## config.mk

```make
export PLATFORM = asap7
export DESIGN_NAME = grant_tenure_ctrl
export DESIGN_NICKNAME = d
export VERILOG_FILES = /design/src/rtl/grant_tenure_ctrl.sv
export SDC_FILE = /design/constraint.sdc
export NUM_CORES = 1
export LEC_CHECK = 0
export BUFFER_PORTS_ARGS = -buffer_cell BUFx2_ASAP7_75t_R
export CAP_MARGIN = 20
export CORE_MARGIN = 1.5
export CORE_UTILIZATION = 59
export CORNER = BC
export CTS_BUF_LIST = BUFx8_ASAP7_75t_R BUFx16f_ASAP7_75t_R
export CTS_CLUSTER_SIZE = 8
export DETAILED_ROUTE_END_ITERATION = 6
export PLACE_DENSITY = 0.87
export SLEW_MARGIN = 5
export SYNTH_ARGS = -nofsm -noshare
export SYNTH_HDL_FRONTEND = slang
export SYNTH_SLANG_ARGS = --single-unit
```

## constraint.sdc

```tcl
# times in ps, capacitances in fF
create_clock -name clock -period 340 [get_ports clock]
set_input_delay 51 -clock clock [delete_from_list [all_inputs] [get_ports clock]]
set_output_delay 51 -clock clock [all_outputs]
set_load 0.5 [all_outputs]
```

## src/rtl/grant_tenure_ctrl.sv

```systemverilog
// Request holder and bus-tenure sequencer that sits in front of the arbiter.
// Latches request pulses, presents them to the arbiter, and turns a grant into a counted tenure.
module grant_tenure_ctrl #(
  parameter int NUMUNITS     = 9,
  parameter int ADDRESSWIDTH = 3,
  parameter int LENWIDTH     = 4
) (
  input  logic                         clock,
  input  logic                         reset,
  input  logic [NUMUNITS-1:0]          req_pulse,
  input  logic [NUMUNITS*LENWIDTH-1:0] req_len,
  input  logic [NUMUNITS-1:0]          grant,
  output logic [NUMUNITS-1:0]          request,
  output logic                         owner_valid,
  output logic [ADDRESSWIDTH-1:0]      owner_id,
  output logic                         owner_last,
  output logic [NUMUNITS-1:0]          done,
  output logic [NUMUNITS-1:0]          overrun,
  output logic                         busy,
  output logic [1:0]                   fsm_state
);
  localparam int IDXW = (NUMUNITS > 1) ? $clog2(NUMUNITS) : 1;

  // Encoding is visible on fsm_state: IDLE=0, ARB=1, OWN=2, REL=3.
  typedef enum logic [1:0] {
    IDLE = 2'd0,
    ARB  = 2'd1,
    OWN  = 2'd2,
    REL  = 2'd3
  } state_t;

  state_t              state_q, state_d;
  logic [NUMUNITS-1:0] pending_q, pending_d;
  logic [LENWIDTH-1:0] len_q [NUMUNITS];
  logic [LENWIDTH-1:0] counter_q, counter_d;
  logic [IDXW-1:0]     owner_q, owner_d;
  logic [NUMUNITS-1:0] owner_mask;
  logic [NUMUNITS-1:0] accept;
  logic [NUMUNITS-1:0] sel;
  logic [NUMUNITS-1:0] sel_onehot;
  logic [IDXW-1:0]     sel_idx;
  logic [LENWIDTH-1:0] sel_len;

  // Owner identity only counts while the tenure is live; in REL the unit may queue again.
  always_comb begin
    owner_mask = '0;
    for (int i = 0; i < NUMUNITS; i++) begin
      owner_mask[i] = (state_q == OWN) && (owner_q == IDXW'(i));
    end
  end

  assign accept = req_pulse & ~pending_q & ~owner_mask;
  assign sel    = grant & pending_q;

  // Lowest set index of sel wins; grant bits without a pending request are ignored.
  always_comb begin
    sel_idx    = '0;
    sel_onehot = '0;
    sel_len    = '0;
    for (int i = NUMUNITS - 1; i >= 0; i--) begin
      if (sel[i]) begin
        sel_idx       = IDXW'(i);
        sel_onehot    = '0;
        sel_onehot[i] = 1'b1;
        sel_len       = len_q[i];
      end
    end
  end

  always_comb begin
    state_d    = state_q;
    counter_d  = counter_q;
    owner_d    = owner_q;
    pending_d  = pending_q | accept;
    owner_last = 1'b0;
    done       = '0;
    case (state_q)
      IDLE: begin
        if (|pending_q) state_d = ARB;
      end
      ARB: begin
        if (|sel) begin
          owner_d   = sel_idx;
          counter_d = sel_len;
          pending_d = (pending_q | accept) & ~sel_onehot;
          state_d   = OWN;
        end
      end
      OWN: begin
        if (counter_q == '0) begin
          owner_last = 1'b1;
          done       = owner_mask;
          state_d    = REL;
        end else begin
          counter_d = counter_q - LENWIDTH'(1);
        end
      end
      REL: begin
        // Wait out the arbiter's registered grant so it is not taken as a fresh one.
        if (grant == '0) state_d = IDLE;
      end
      default: state_d = IDLE;
    endcase
  end

  always_ff @(posedge clock) begin
    if (!reset) begin
      state_q   <= IDLE;
      pending_q <= '0;
      counter_q <= '0;
      owner_q   <= '0;
      overrun   <= '0;
      for (int i = 0; i < NUMUNITS; i++) len_q[i] <= '0;
    end else begin
      state_q   <= state_d;
      pending_q <= pending_d;
      counter_q <= counter_d;
      owner_q   <= owner_d;
      overrun   <= req_pulse & ~accept;
      for (int i = 0; i < NUMUNITS; i++) begin
        if (accept[i]) len_q[i] <= req_len[i*LENWIDTH +: LENWIDTH];
      end
    end
  end

  // Arbiter handshake: request[i] stays high from capture until unit i is selected in ARB;
  // the arbiter answers with a registered one-hot grant, and request is masked to 0 during OWN/REL.
  assign request     = ((state_q == IDLE) || (state_q == ARB)) ? pending_q : '0;
  assign owner_valid = (state_q == OWN);
  assign owner_id    = ADDRESSWIDTH'(owner_q);
  assign busy        = (state_q != IDLE);
  assign fsm_state   = state_q;

endmodule

```

==> Word-level counts from Yosys, hierarchy flattened <==
Memory sizes are Yosys's and may differ from the RTL's.
Cells that the tools add are included.
{ "classes": {"n_reduce_logical": 21, "n_eq_ne": 16, "n_bitwise": 19, "div_mod_pow": 0, "n_mux": 79, "n_shift": 0, "n_mul": 0, "n_lt_le_gt_ge": 0, "n_addsub": 1} }
{ "ops": {"columns": ["op", "count"], "rows": [
  ["9-bit two-way mux", 14],
  ["4-bit two-way mux", 29],
  ["9-bit bitwise AND", 5],
  ["9-bit inverter", 4],
  ["1-bit two-way mux", 30],
  ["9-bit OR reduction", 2],
  ["4-bit by 3-bit equality test with 1-bit output, second input constant", 4],
  ["1-bit logical AND", 9],
  ["9-bit logical NOT", 1],
  ["1-bit OR", 9],
  ["9-bit OR", 1],
  ["4-bit by 2-bit equality test with 1-bit output, second input constant", 2],
  ["4-bit logical NOT", 2],
  ["2-bit two-way mux", 4],
  ["2-bit inequality test, second input constant", 4],
  ["2-bit case mux with 4 select lines", 1],
  ["4-bit case mux with 2 select lines", 1],
  ["2-bit equality test, second input constant", 2],
  ["4-bit by 1-bit equality test with 1-bit output, second input constant", 1],
  ["4-bit equality test, second input constant", 1],
  ["4-bit AND reduction", 1],
  ["2-bit nonzero test", 2],
  ["4-bit by 1-bit subtractor with 4-bit output, second input constant", 1],
  ["3-bit AND reduction", 1],
  ["5 further kinds", 5]
]} }
{ "word_totals": {"mem_bits_rw": 36, "rom_bits": 0, "latch_bits": 0, "reg_bits": 28, "in_bits": 56, "n_memories": 1} }
{ "mem_list": {"columns": ["name", "depth", "width", "read_ports", "rd_ports_with_merged_regs", "write_ports", "line_no", "text"], "rows": [
  ["len_q", 9, 4, 9, 0, 9, "34", "logic [LENWIDTH-1:0] len_q [NUMUNITS];"]
]} }

==> Logic depth before layout (Yosys ltp) <==
Gate-level depths: netlist (run 1).
{ "depth": {"ltp_word": 14, "ltp_mapped": 9, "ltp_nobuf": 7} }

==> Least setup slack after synthesis (run 1) <==
Ideal clock, no wire load.
{ "synth_path": {"path_kind": "reg-to-reg", "startpoint": "register pending_q[5]", "endpoint": "register counter_q[0]", "path_stages_with_launch": 8, "t_arrival_ps": 204.3, "setup_time_ps": 10.1, "required_ps": 329.9, "period_less_slack_ps": 214.4, "slack_ps": 125.6, "path_cell_list": "DFFHQNx1 > INVx2 > AO22x2 > OR5x1 > BUFx3 > AO22x2 > OA21x2 > OA211x2"} }
{ "synth_between": {"elab_chain_len": 9} }
{ "synth_rtl": {"columns": ["element", "line_no", "text"], "rows": [
  ["from (decl)", "33", "logic [NUMUNITS-1:0] pending_q, pending_d;"],
  ["from (signal assigned)", "116", "pending_q <= pending_d;"],
  ["9-bit bitwise AND *", "53", "assign sel = grant & pending_q;"],
  ["4-bit two-way mux (6 in series)", "61", "if (sel[i]) begin"],
  ["4-bit two-way mux", "82", "if (|sel) begin"],
  ["4-bit case mux with 2 select lines", "77", "case (state_q)"],
  ["to (signal assigned)", "117", "counter_q <= counter_d;"],
  ["to (decl)", "35", "logic [LENWIDTH-1:0] counter_q, counter_d;"]
]} }
Mark *: on every way between the ends. The rest lies on a longest branch, timed or not. The select of a mux whose other input is x is not followed.
A chain may end at the register's enable or synchronous reset.

==> Final worst setup path (run 1) <==
{ "layout_path": {"startpoint": "register state_q[0], in the netlist fsm_state[0]", "endpoint": "output port done[3]"} }
{ "layout_between": {"elab_chain_len": 4} }
{ "layout_rtl": {"columns": ["element", "line_no", "text"], "rows": [
  ["from (decl)", "32", "state_t state_q, state_d;"],
  ["from (signal assigned)", "115", "state_q <= state_d;"],
  ["2-bit equality test *", "48, 77", null],
  ["1-bit logical AND", "48", "owner_mask[i] = (state_q == OWN) && (owner_q == IDXW'(i));"],
  ["9-bit two-way mux", "90", "if (counter_q == '0) begin"],
  ["9-bit two-way mux *", "77", null],
  ["to (decl)", "17", "output logic [NUMUNITS-1:0] done,"]
]} }
Mark *: on every way between the ends. The rest lies on a longest branch, timed or not.

==> impl_metrics.py, run 1 <==
metrics = {
    "pwr": {
        "power_density_nw_per_um2": 14500,
        "peakVddDrop_mv": 5.05,
        "p_leak_nw": 34.7,
        "total_power_mw": 0.845,
    },
    "worst_setup_path": {
        "crit_required_ps": 289,
        "cp_slowest_stage_delay_ps": 61,
        "crit_chain": "NAND2x2 > INVx2 > AND3x1 > AND3x1 > BUFx2",
        "cpMostUsedCell": "AND3x1",
        "crit_arrival_ps": 210,
        "critPathLaunchType": "flop",
        "end_kind": "output port",
        "critPathMaxFanout": 10,
        "path_class": "reg -> out",
        "crit_slowest_cell": "DFFHQNx1",
    },
    "place": {
        "dp_slack_ps": 96.2,
        "io_buffer_count": 90,
        "dpl.hpwl_um": 932,
        "gp_congestion": 0.579,
    },
    "sta": {
        "finalCritPeriodShare_pct": 76.7,
        "period_needed_ps": 261,
        "fmax_mhz": 3830,
        "setup_tns_ps": 0,
        "slew_violations": 0,
        "slew_headroom_pct": 62.4,
        "setup_viol": 0,
        "fin_skew_ps": 2.74,
        "fin_ws_ps": 79.2,
        "worst_pin_slew_ps": 120,
        "hold_violations": 0,
        "whs_ps": 22.1,
        "rsz0062_at_grt": "false",
    },
    "global_route": {
        "grt_use_m3_pct": 19.2,
        "first_global_vias": 3780,
        "m4_usage_pct": 3.36,
        "grt_max_degree": 47,
        "track_usage_pct": 9.78,
        "grt_pass1_wl_um": 1870,
        "grt_overflow": 0,
        "grt_use_m2_pct": 20.8,
        "grt.busiest_layer": "M2",
    },
    "clocking": {
        "cts-root-buf": "BUFx8",
        "clk_pin_slew_worst_paths_ps": 12,
        "tritoncts": "done",
        "post-cts-setup-buffers": 0,
        "ctsHtreeMaxLevel": 3,
        "clk_path_buf_depth": 2,
        "cts-resized-gates": 0,
        "cts.sinks": 64,
        "cts_buffers": 9,
        "holdBufCountCts": 0,
        "insertion_delay_ps": 41,
    },
    "logic_synthesis": {
        "ys_seq_area_share_pct": 38.0,
        "syn_area_per_cell_um2": 0.127,
        "syn_nets": 441,
        "yosysWarnings": 1,
        "ys_ff_latch": 64,
        "syn_area_um2": 49.1,
        "synth.distinct_cells": 34,
        "syn_inst": 385,
    },
    "route": {
        "wl_per_cell_um": 2.20,
        "drtIter0Drc": 122,
        "viasPerCell": 7.43,
        "routed_wl_um": 1190,
        "drc_errors": 0,
        "ant_nets": 0,
        "drtPass1Iterations": 4,
        "vias": 4005,
    },
    "worst_hold_path": {
        "hold_class": "in -> reg",
    },
    "finish": {
        "seq_area_um2": 18.7,
        "diodes": 0,
        "drive_above_1_share_pct": 42.3,
        "multiInputGateArea_um2": 26.4,
        "syn2layout_area_growth_pct": 19.0,
        "n_fill_cell": 471,
        "fin_nets": 524,
        "fin_util_pct": 72.2,
    },
    "outcome": {
        "outcome": "finished clean",
    },
    "floorplanning": {
        "die_h_um": 12.1,
        "core_um2": 80.8,
        "dieWidth_um": 12.1,
        "start_util_pct": 60.7,
        "ios": 91,
        "dieArea_um2": 147,
        "rows": 33,
    },
    "run": {
        "drv_cap": 0,
    },
}
-- report_power, final --
part	internal (mW)	switching (mW)	total, mW	leakage, nW
clock network	0.150	0.106	0.256	1.82
logic	0.110	0.123	0.233	22.6
registers	0.325	0.0302	0.356	10.3
total	0.585	0.259	0.845	34.7
-- layout make-up --
class | instances | area share, %
Timing Repair Buffer | 91 | 11.4
Sequential cell | 64 | 32.0
Tap cell | 66 | 3.30
Clock buffer | 11 | 3.30
Clock inverter | 5 | 0.474
Inverter | 55 | 4.39
Multi-Input combinational cell | 247 | 45.2
-- cell families after synthesis --
family                 Yosys count  synth area share [%]
AND/OR/NAND/NOR                128                  23.9
buffers and inverters           74                  8.17
AO/OA/AOI/OAI                  119                  29.9
flip-flops                      64                  38.0
-- path summary, 6_finish.rpt --
| path | endpoint | cells past startpoint | slack (ps) | start |
|---|---|---|---|---|
| setup / recovery | done[3] | 5 | 79 | fsm_state[0] |
| setup reg to reg | counter_q[0] | 6 | 108 | pending_q[5] |
| hold reg to reg | len_q[0][5] | 2 | 47 | len_q[0][5] |
| hold / removal | len_q[0][20] | 2 | 22 | req_len[20] |
-- layer usage --
metal	vias up	wire length (um)
M1	1530	-
M2	2071	403
M3	327	568
M4	74	141
M5	3	71
M6	0	1
M7	-	0
-- state kept, by name (all words and copies together) (netlist names) --
signal / flops
counter_q: 4
pending_q: 9
len_q: 36
overrun: 9
fsm_state: 2
owner_q: 4
-- critical path, delay by kind of cell (launching register included) --
kind,cells,cell delay [ps]
and+or+nand+nor,3,70
buffers and inverters,2,35
DFF,1,61
-- metrics by stage --
stage / instance area, um^2 / cells
floorplan: 49.1 / 385
global route: 58.4 / 539
CTS: 58.4 / 539
detailed placement: 56.2 / 523
global placement: 56.2 / 523
finish: 58.4 / 539
-- synth_stat cells --
| cell type | instances | area share, % |
|---|---|---|
| OA222x2 | 1 | 0.36 |
| AOI21x1 | 11 | 2.6 |
| AO221x1 | 5 | 1.5 |
| AO22x1 | 14 | 3.7 |
| OR2x2 | 2 | 0.36 |
| AOI211x1 | 3 | 1.1 |
| OA21x2 | 14 | 2.9 |
| OAI22x1 | 2 | 0.59 |
| AOI221x1 | 2 | 0.83 |
| AND2x2 | 24 | 4.3 |
| AO22x2 | 4 | 1.2 |
| DFFHQNx1 | 64 | 38 |
| OR5x1 | 1 | 0.24 |
| OAI21x1 | 7 | 1.7 |
| NAND2x2 | 1 | 0.30 |
| AOI22x1 | 2 | 0.59 |
| INVx2 | 5 | 0.59 |
| NAND2x1 | 42 | 7.5 |
| AND5x1 | 3 | 0.71 |
| AND4x1 | 8 | 1.7 |
| OA211x2 | 36 | 8.6 |
| OR4x1 | 6 | 1.2 |
| AO211x2 | 2 | 0.95 |
| NOR3x1 | 1 | 0.33 |
| AND3x1 | 26 | 4.6 |
| BUFx3 | 4 | 0.71 |
| NOR2x1 | 4 | 0.71 |
| AO21x1 | 12 | 2.1 |
| NAND3x1 | 1 | 0.33 |
| BUFx2 | 15 | 2.2 |
| OR3x1 | 9 | 1.6 |
| INVx4 | 2 | 0.36 |
| INVx1 | 48 | 4.3 |
| OA22x2 | 4 | 1.2 |
-- cells in the final DEF, fill, tap and decap left out, types with 3 or more instances in the layout --
cell type,netlist,layout
OAI21x1,7,7
AND3x1,26,26
OR3x1,9,9
AOI211x1,3,3
BUFx2,15,90
INVx2,5,7
DFFHQNx1,64,64
AO22x2,4,4
AO221x1,5,5
AO21x1,12,12
NAND2x1,42,42
NOR2x1,4,4
INVx1,48,50
OA211x2,36,36
AND4x1,8,8
AOI21x1,11,11
BUFx8,0,11
AND2x2,24,24
OR4x1,6,6
OA21x2,14,14
AND5x1,3,3
OA22x2,4,4
AO22x1,14,14
No activity file was read; power rests on OpenSTA's default activity.
==> inputs of run 2 (changes only) <==
Settings changed: CORE_UTILIZATION 59 to 49, PLACE_DENSITY 0.87 to 0.78.
Clock period 340 ps to 225 ps, I/O delays scaled along.
==> run 2 against run 1 <==
Design area is 2.9% higher. Hold slack lost 18 ps. Count of clock-buffer cells in the layout is the same. Final cell count is 4.3% higher. Critical path depth unchanged. Setup slack worse by 73 ps. Largest cell class unchanged. Clock power increased by 52%. Sequential share of layout area fell by 0.88 points.
==> impl_metrics.py, run 2 (synthesized netlist as in run 1, its figures left out) <==
metrics = {
    "global_route": {
        "grt_overflow": 0,
        "grt_use_m3_pct": 16.3,
        "first_global_vias": 3780,
        "grt.busiest_layer": "M2",
        "grt_max_degree": 46,
        "grt_use_m2_pct": 19.5,
        "m4_usage_pct": 3.81,
        "grt_pass1_wl_um": 1880,
        "track_usage_pct": 8.89,
    },
    "sta": {
        "rsz0062_at_grt": "false",
        "fin_ws_ps": 6.16,
        "period_needed_ps": 219,
        "setup_tns_ps": 0,
        "hold_violations": 0,
        "worst_pin_slew_ps": 102,
        "fmax_mhz": 4570,
        "slew_headroom_pct": 68.0,
        "finalCritPeriodShare_pct": 97.3,
        "fin_skew_ps": 2.72,
        "setup_viol": 0,
        "slew_violations": 0,
    },
    "floorplanning": {
        "dieArea_um2": 169,
        "ios": 91,
        "die_h_um": 13.0,
        "rows": 36,
        "core_um2": 97.1,
        "start_util_pct": 50.5,
        "dieWidth_um": 13.0,
    },
    "finish": {
        "diodes": 0,
        "syn2layout_area_growth_pct": 22.5,
        "fin_nets": 541,
        "layout_commonest_cell": "BUFx2",
        "top_register": "len_q",
        "drive_above_1_share_pct": 44.9,
        "finalNonFillerCells": 562,
        "largest_reg_flops": 36,
        "reg_top3": "len_q x36, overrun x9, pending_q x9",
        "layout_common_cells": "BUFx2 (90), DFFHQNx1 (63), INVx1 (50)",
    },
    "clocking": {
        "clk_path_buf_depth": 2,
        "cts.sinks": 64,
        "clk_pin_slew_worst_paths_ps": 12,
        "cts-root-buf": "BUFx8",
        "cts_buffers": 9,
        "insertion_delay_ps": 41,
        "ctsHtreeMaxLevel": 3,
        "tritoncts": "done",
        "post-cts-setup-buffers": 0,
    },
    "pwr": {
        "power_density_nw_per_um2": 21600,
        "peakVddDrop_mv": 6.53,
        "p_leak_nw": 36.2,
    },
    "route": {
        "drtIter0Drc": 121,
        "drtPass1Iterations": 4,
        "routed_wl_um": 1240,
        "viasPerCell": 7.32,
        "vias": 4112,
        "wl_m2_um": 447,
        "wl_per_cell_um": 2.21,
        "route.m4.wl_um": 151,
        "wl_m3_um": 559,
        "ant_nets": 0,
        "drc_errors": 0,
    },
    "worst_setup_path": {
        "crit_chain": "NAND2x2 > INVx2 > AND3x2 > AND3x1 > BUFx2",
        "ff2ff_setup_slack_ps": 17,
        "cp_slowest_stage_delay_ps": 55,
        "crit_slowest_cell": "DFFHQNx2",
        "critPathBufInv": 2,
        "cp_top_family": "simple AND/OR/NAND/NOR gates",
        "crit_required_ps": 191,
        "end_kind": "output port",
        "crit_arrival_ps": 185,
        "critPathMaxFanout": 7,
        "path_class": "reg -> out",
        "critPathLaunchType": "flop",
    },
    "outcome": {
        "outcome": "finished clean",
    },
    "place": {
        "place_inst": 546,
        "dp_slack_ps": 12.5,
        "io_buffer_count": 90,
        "dpl.hpwl_um": 979,
        "gp_congestion": 0.596,
    },
    "run": {
        "drv_cap": 0,
    },
    "worst_hold_path": {
        "hold_class": "in -> reg",
    },
}
run 2: worst paths after layout:
| kind | from | endpoint | depth (start not counted) |
|---|---|---|---|
| min | req_len[30] | len_q[0][30] | 2 |
| max reg2reg | pending_q[2] | counter_q[0] | 6 |
| min reg2reg | len_q[0][21] | len_q[0][21] | 2 |
| max | fsm_state[0] | done[3] | 5 |
run 2: per-layer routing:
metal | part of all wire (%) | up-vias
M2 | 36 | 2142
M4 | 12 | 75
M7 | 0 | -
M5 | 6.8 | 0
M3 | 45 | 331
M1 | - | 1564
M6 | 0 | 0
run 2: worst reg2reg max path: stages (launching register included):
cell,delay [ps]
DFFHQNx1,39
INVx1,14
AO22x1,27
OR5x1,47
AO22x2,34
OA21x2,20
OA211x2,25
run 2: final cells by class:
class                      instances  area (um^2)
multi-input combinational        247         26.4
inverter                          55         2.57
clock inverter                     5        0.277
sequential                        64         18.7
fill                             544         37.0
tap                               72         2.10
clock buffer                      11         1.92
timing repair buffer             108         8.14
run 2: repair_timing:
item / in CTS / in global routing
hold buffers: 0 / 0
endpoints found under the setup margin: 2 / 3
resized for setup: 1 / 2
run 2: through the flow:
stage / hold WS, ps / power [mW] / util (%) / area (um^2)
final: 4.59 / 1.30 / 61.9 / 60.1
after global routing: 2.28 / 1.33 / 61.9 / 60.1
after CTS: 4.35 / 1.30 / 61.9 / 60.1
after detailed placement: 46.1 / 0.917 / 59.6 / 57.9
after global placement: 45.6 / 0.913 / 59.6 / 57.9
after floorplan: 33.8 / 0.824 / - / 49.1
run 2: power breakdown:
group          switching [mW]  total [mW]  internal (mW)  leakage (nW)
logic                   0.199       0.381          0.182          24.0
registers              0.0392       0.531          0.492          10.4
clock network           0.162       0.389          0.227          1.82
==> inputs of run 3 (changes only) <==
Settings changed: BUFFER_PORTS_ARGS -buffer_cell BUFx2_ASAP7_75t_R to -buffer_cell BUFx3_ASAP7_75t_R, RECOVER_POWER set to 100.
==> run 3 against run 2 <==
Fmax shrank 0.45%. Register-to-register slack worse by 12 ps. Core utilization up 1.6 points. Count of clock-buffer cells in the layout up 1. Sequential cell count unchanged. Via count fell by 0.44%. Combinational power grew 3%. Critical path depth is 1 lower. Final cell count increased by 0.53%. Wire length is 0.16% lower. Design area is 2.6% higher. Sequential share of layout area shrank 0.79 points. Largest power group unchanged.
==> impl_metrics.py, run 3 (synthesized netlist as in run 1, its figures left out) <==
metrics = {
    "route": {
        "drtPass1Iterations": 4,
        "wl_m3_um": 562,
        "route.m4.wl_um": 140,
        "drc_errors": 0,
        "drtIter0Drc": 114,
        "wl_m2_um": 461,
        "wl_per_cell_um": 2.20,
        "viasPerCell": 7.25,
        "ant_nets": 0,
        "routed_wl_um": 1240,
        "vias": 4094,
    },
    "sta": {
        "fmax_mhz": 4550,
        "fin_skew_ps": 2.10,
        "slew_violations": 0,
        "rsz0062_at_grt": "false",
        "whs_ps": 3.16,
        "period_needed_ps": 220,
        "slew_headroom_pct": 74.2,
        "setup_tns_ps": 0,
        "setup_viol": 0,
        "worst_pin_slew_ps": 82.5,
        "finalCritPeriodShare_pct": 97.7,
        "hold_violations": 0,
        "fin_ws_ps": 5.17,
    },
    "outcome": {
        "outcome": "finished clean",
    },
    "floorplanning": {
        "ios": 91,
        "rows": 36,
        "die_h_um": 13.0,
        "core_um2": 97.1,
        "start_util_pct": 50.5,
        "dieWidth_um": 13.0,
        "dieArea_um2": 169,
    },
    "clocking": {
        "cts.sinks": 64,
        "clk_path_buf_depth": 2,
        "insertion_delay_ps": 40,
        "cts-root-buf": "BUFx8",
        "tritoncts": "done",
        "cts_buffers": 9,
        "holdBufCountCts": 0,
        "clk_pin_slew_worst_paths_ps": 12,
        "ctsHtreeMaxLevel": 3,
    },
    "pwr": {
        "peakVddDrop_mv": 6.32,
        "p_seq_share_pct": 38.3,
        "power_density_nw_per_um2": 22500,
        "switching_share_pct": 29.7,
        "p_int_mw": 0.974,
        "pwr-share-clk_pct": 33.3,
        "p_comb_share_pct": 28.4,
        "p_leak_nw": 38.3,
        "total_power_mw": 1.39,
        "switching_power_mw": 0.411,
    },
    "global_route": {
        "m4_usage_pct": 3.31,
        "grt_pass1_wl_um": 1890,
        "track_usage_pct": 8.89,
        "grt.busiest_layer": "M2",
        "grt_max_degree": 46,
        "first_global_vias": 3900,
        "grt_overflow": 0,
        "grt_use_m2_pct": 19.8,
        "grt_use_m3_pct": 16.6,
    },
    "worst_hold_path": {
        "hold_class": "in -> reg",
    },
    "worst_setup_path": {
        "crit_required_ps": 191,
        "path_class": "reg -> out",
        "critPathLaunchType": "flop",
        "end_kind": "output port",
        "crit_arrival_ps": 186,
        "critPathMaxFanout": 10,
    },
    "place": {
        "dpl.hpwl_um": 980,
        "place_inst": 549,
        "dp_slack_ps": 14.4,
        "io_buffer_count": 90,
        "gp_congestion": 0.597,
        "placedInstanceArea_um2": 59.4,
    },
    "finish": {
        "layout_common_cells": "BUFx3 (86), DFFHQNx1 (63), INVx1 (50)",
        "diodes": 0,
        "multiInputGateArea_um2": 26.4,
        "syn2layout_area_growth_pct": 25.7,
        "fin_util_pct": 63.5,
        "drive_above_1_share_pct": 44.8,
        "fin_nets": 544,
        "design_area_um2": 61.7,
        "finalNonFillerCells": 565,
        "n_fill_cell": 557,
        "reg_top3": "len_q x36, overrun x9, pending_q x9",
        "layout_commonest_cell": "BUFx3",
        "top_register": "len_q",
        "seq_area_um2": 18.7,
        "largest_reg_flops": 36,
    },
    "run": {
        "drv_cap": 0,
    },
}
## run 3: cell types whose count changed in the layout (fill, tap and decap cells not counted)
cell / delta
INVx4: -1
AND4x1: +1
AO22x1: +1
BUFx16f: +2
BUFx8: -1
BUFx2: -65
INVx3: +1
BUFx3: +68
AO22x2: -1
AND4x2: -1
INVx2: -1
## run 3: repair_timing
item,CTS,global route
endpoints found under the setup margin,2,2
resized for setup,1,1
setup buffers,0,0
## run 3: final cells by class
type	count	share of cell area, %
flip-flops and latches	64	30.3
well taps	72	3.40
clock buffers	12	3.88
clock inverters	4	0.402
repair buffers	111	15.2
multi-input cells	247	42.8
inverters	55	4.09
## run 3: layer usage
layer,vias to the layer above,part of all wire (%)
M1,1570,-
M2,2126,37
M3,321,45
M4,75,11
M5,2,6.2
M6,0,0
M7,-,0
## run 3: power by group through the flow
stage | Sequential, mW | Clock [mW] | Combinational (mW)
after CTS | 0.531 | 0.462 | 0.401
final | 0.530 | 0.461 | 0.394
after global routing | 0.533 | 0.474 | 0.409
after global placement | 0.542 | 0 | 0.396
after floorplan | 0.536 | 0 | 0.287
after detailed placement | 0.542 | 0 | 0.399
## run 3: worst paths after layout
kind                            slack (ps)           end  depth (start not counted)          from
worst max-delay path                     5       done[8]                          4  counter_q[1]
worst min-delay path                     3    overrun[0]                          2  req_pulse[0]
worst max register to register           5  counter_q[0]                          6  pending_q[4]
worst min register to register          46   len_q[0][5]                          2   len_q[0][5]
## run 3: worst max-delay path, cell delays in order (launching register included)
cell,delay [ps]
DFFHQNx1,51
AND4x1,34
BUFx3,22
AND4x1,24
BUFx3,13
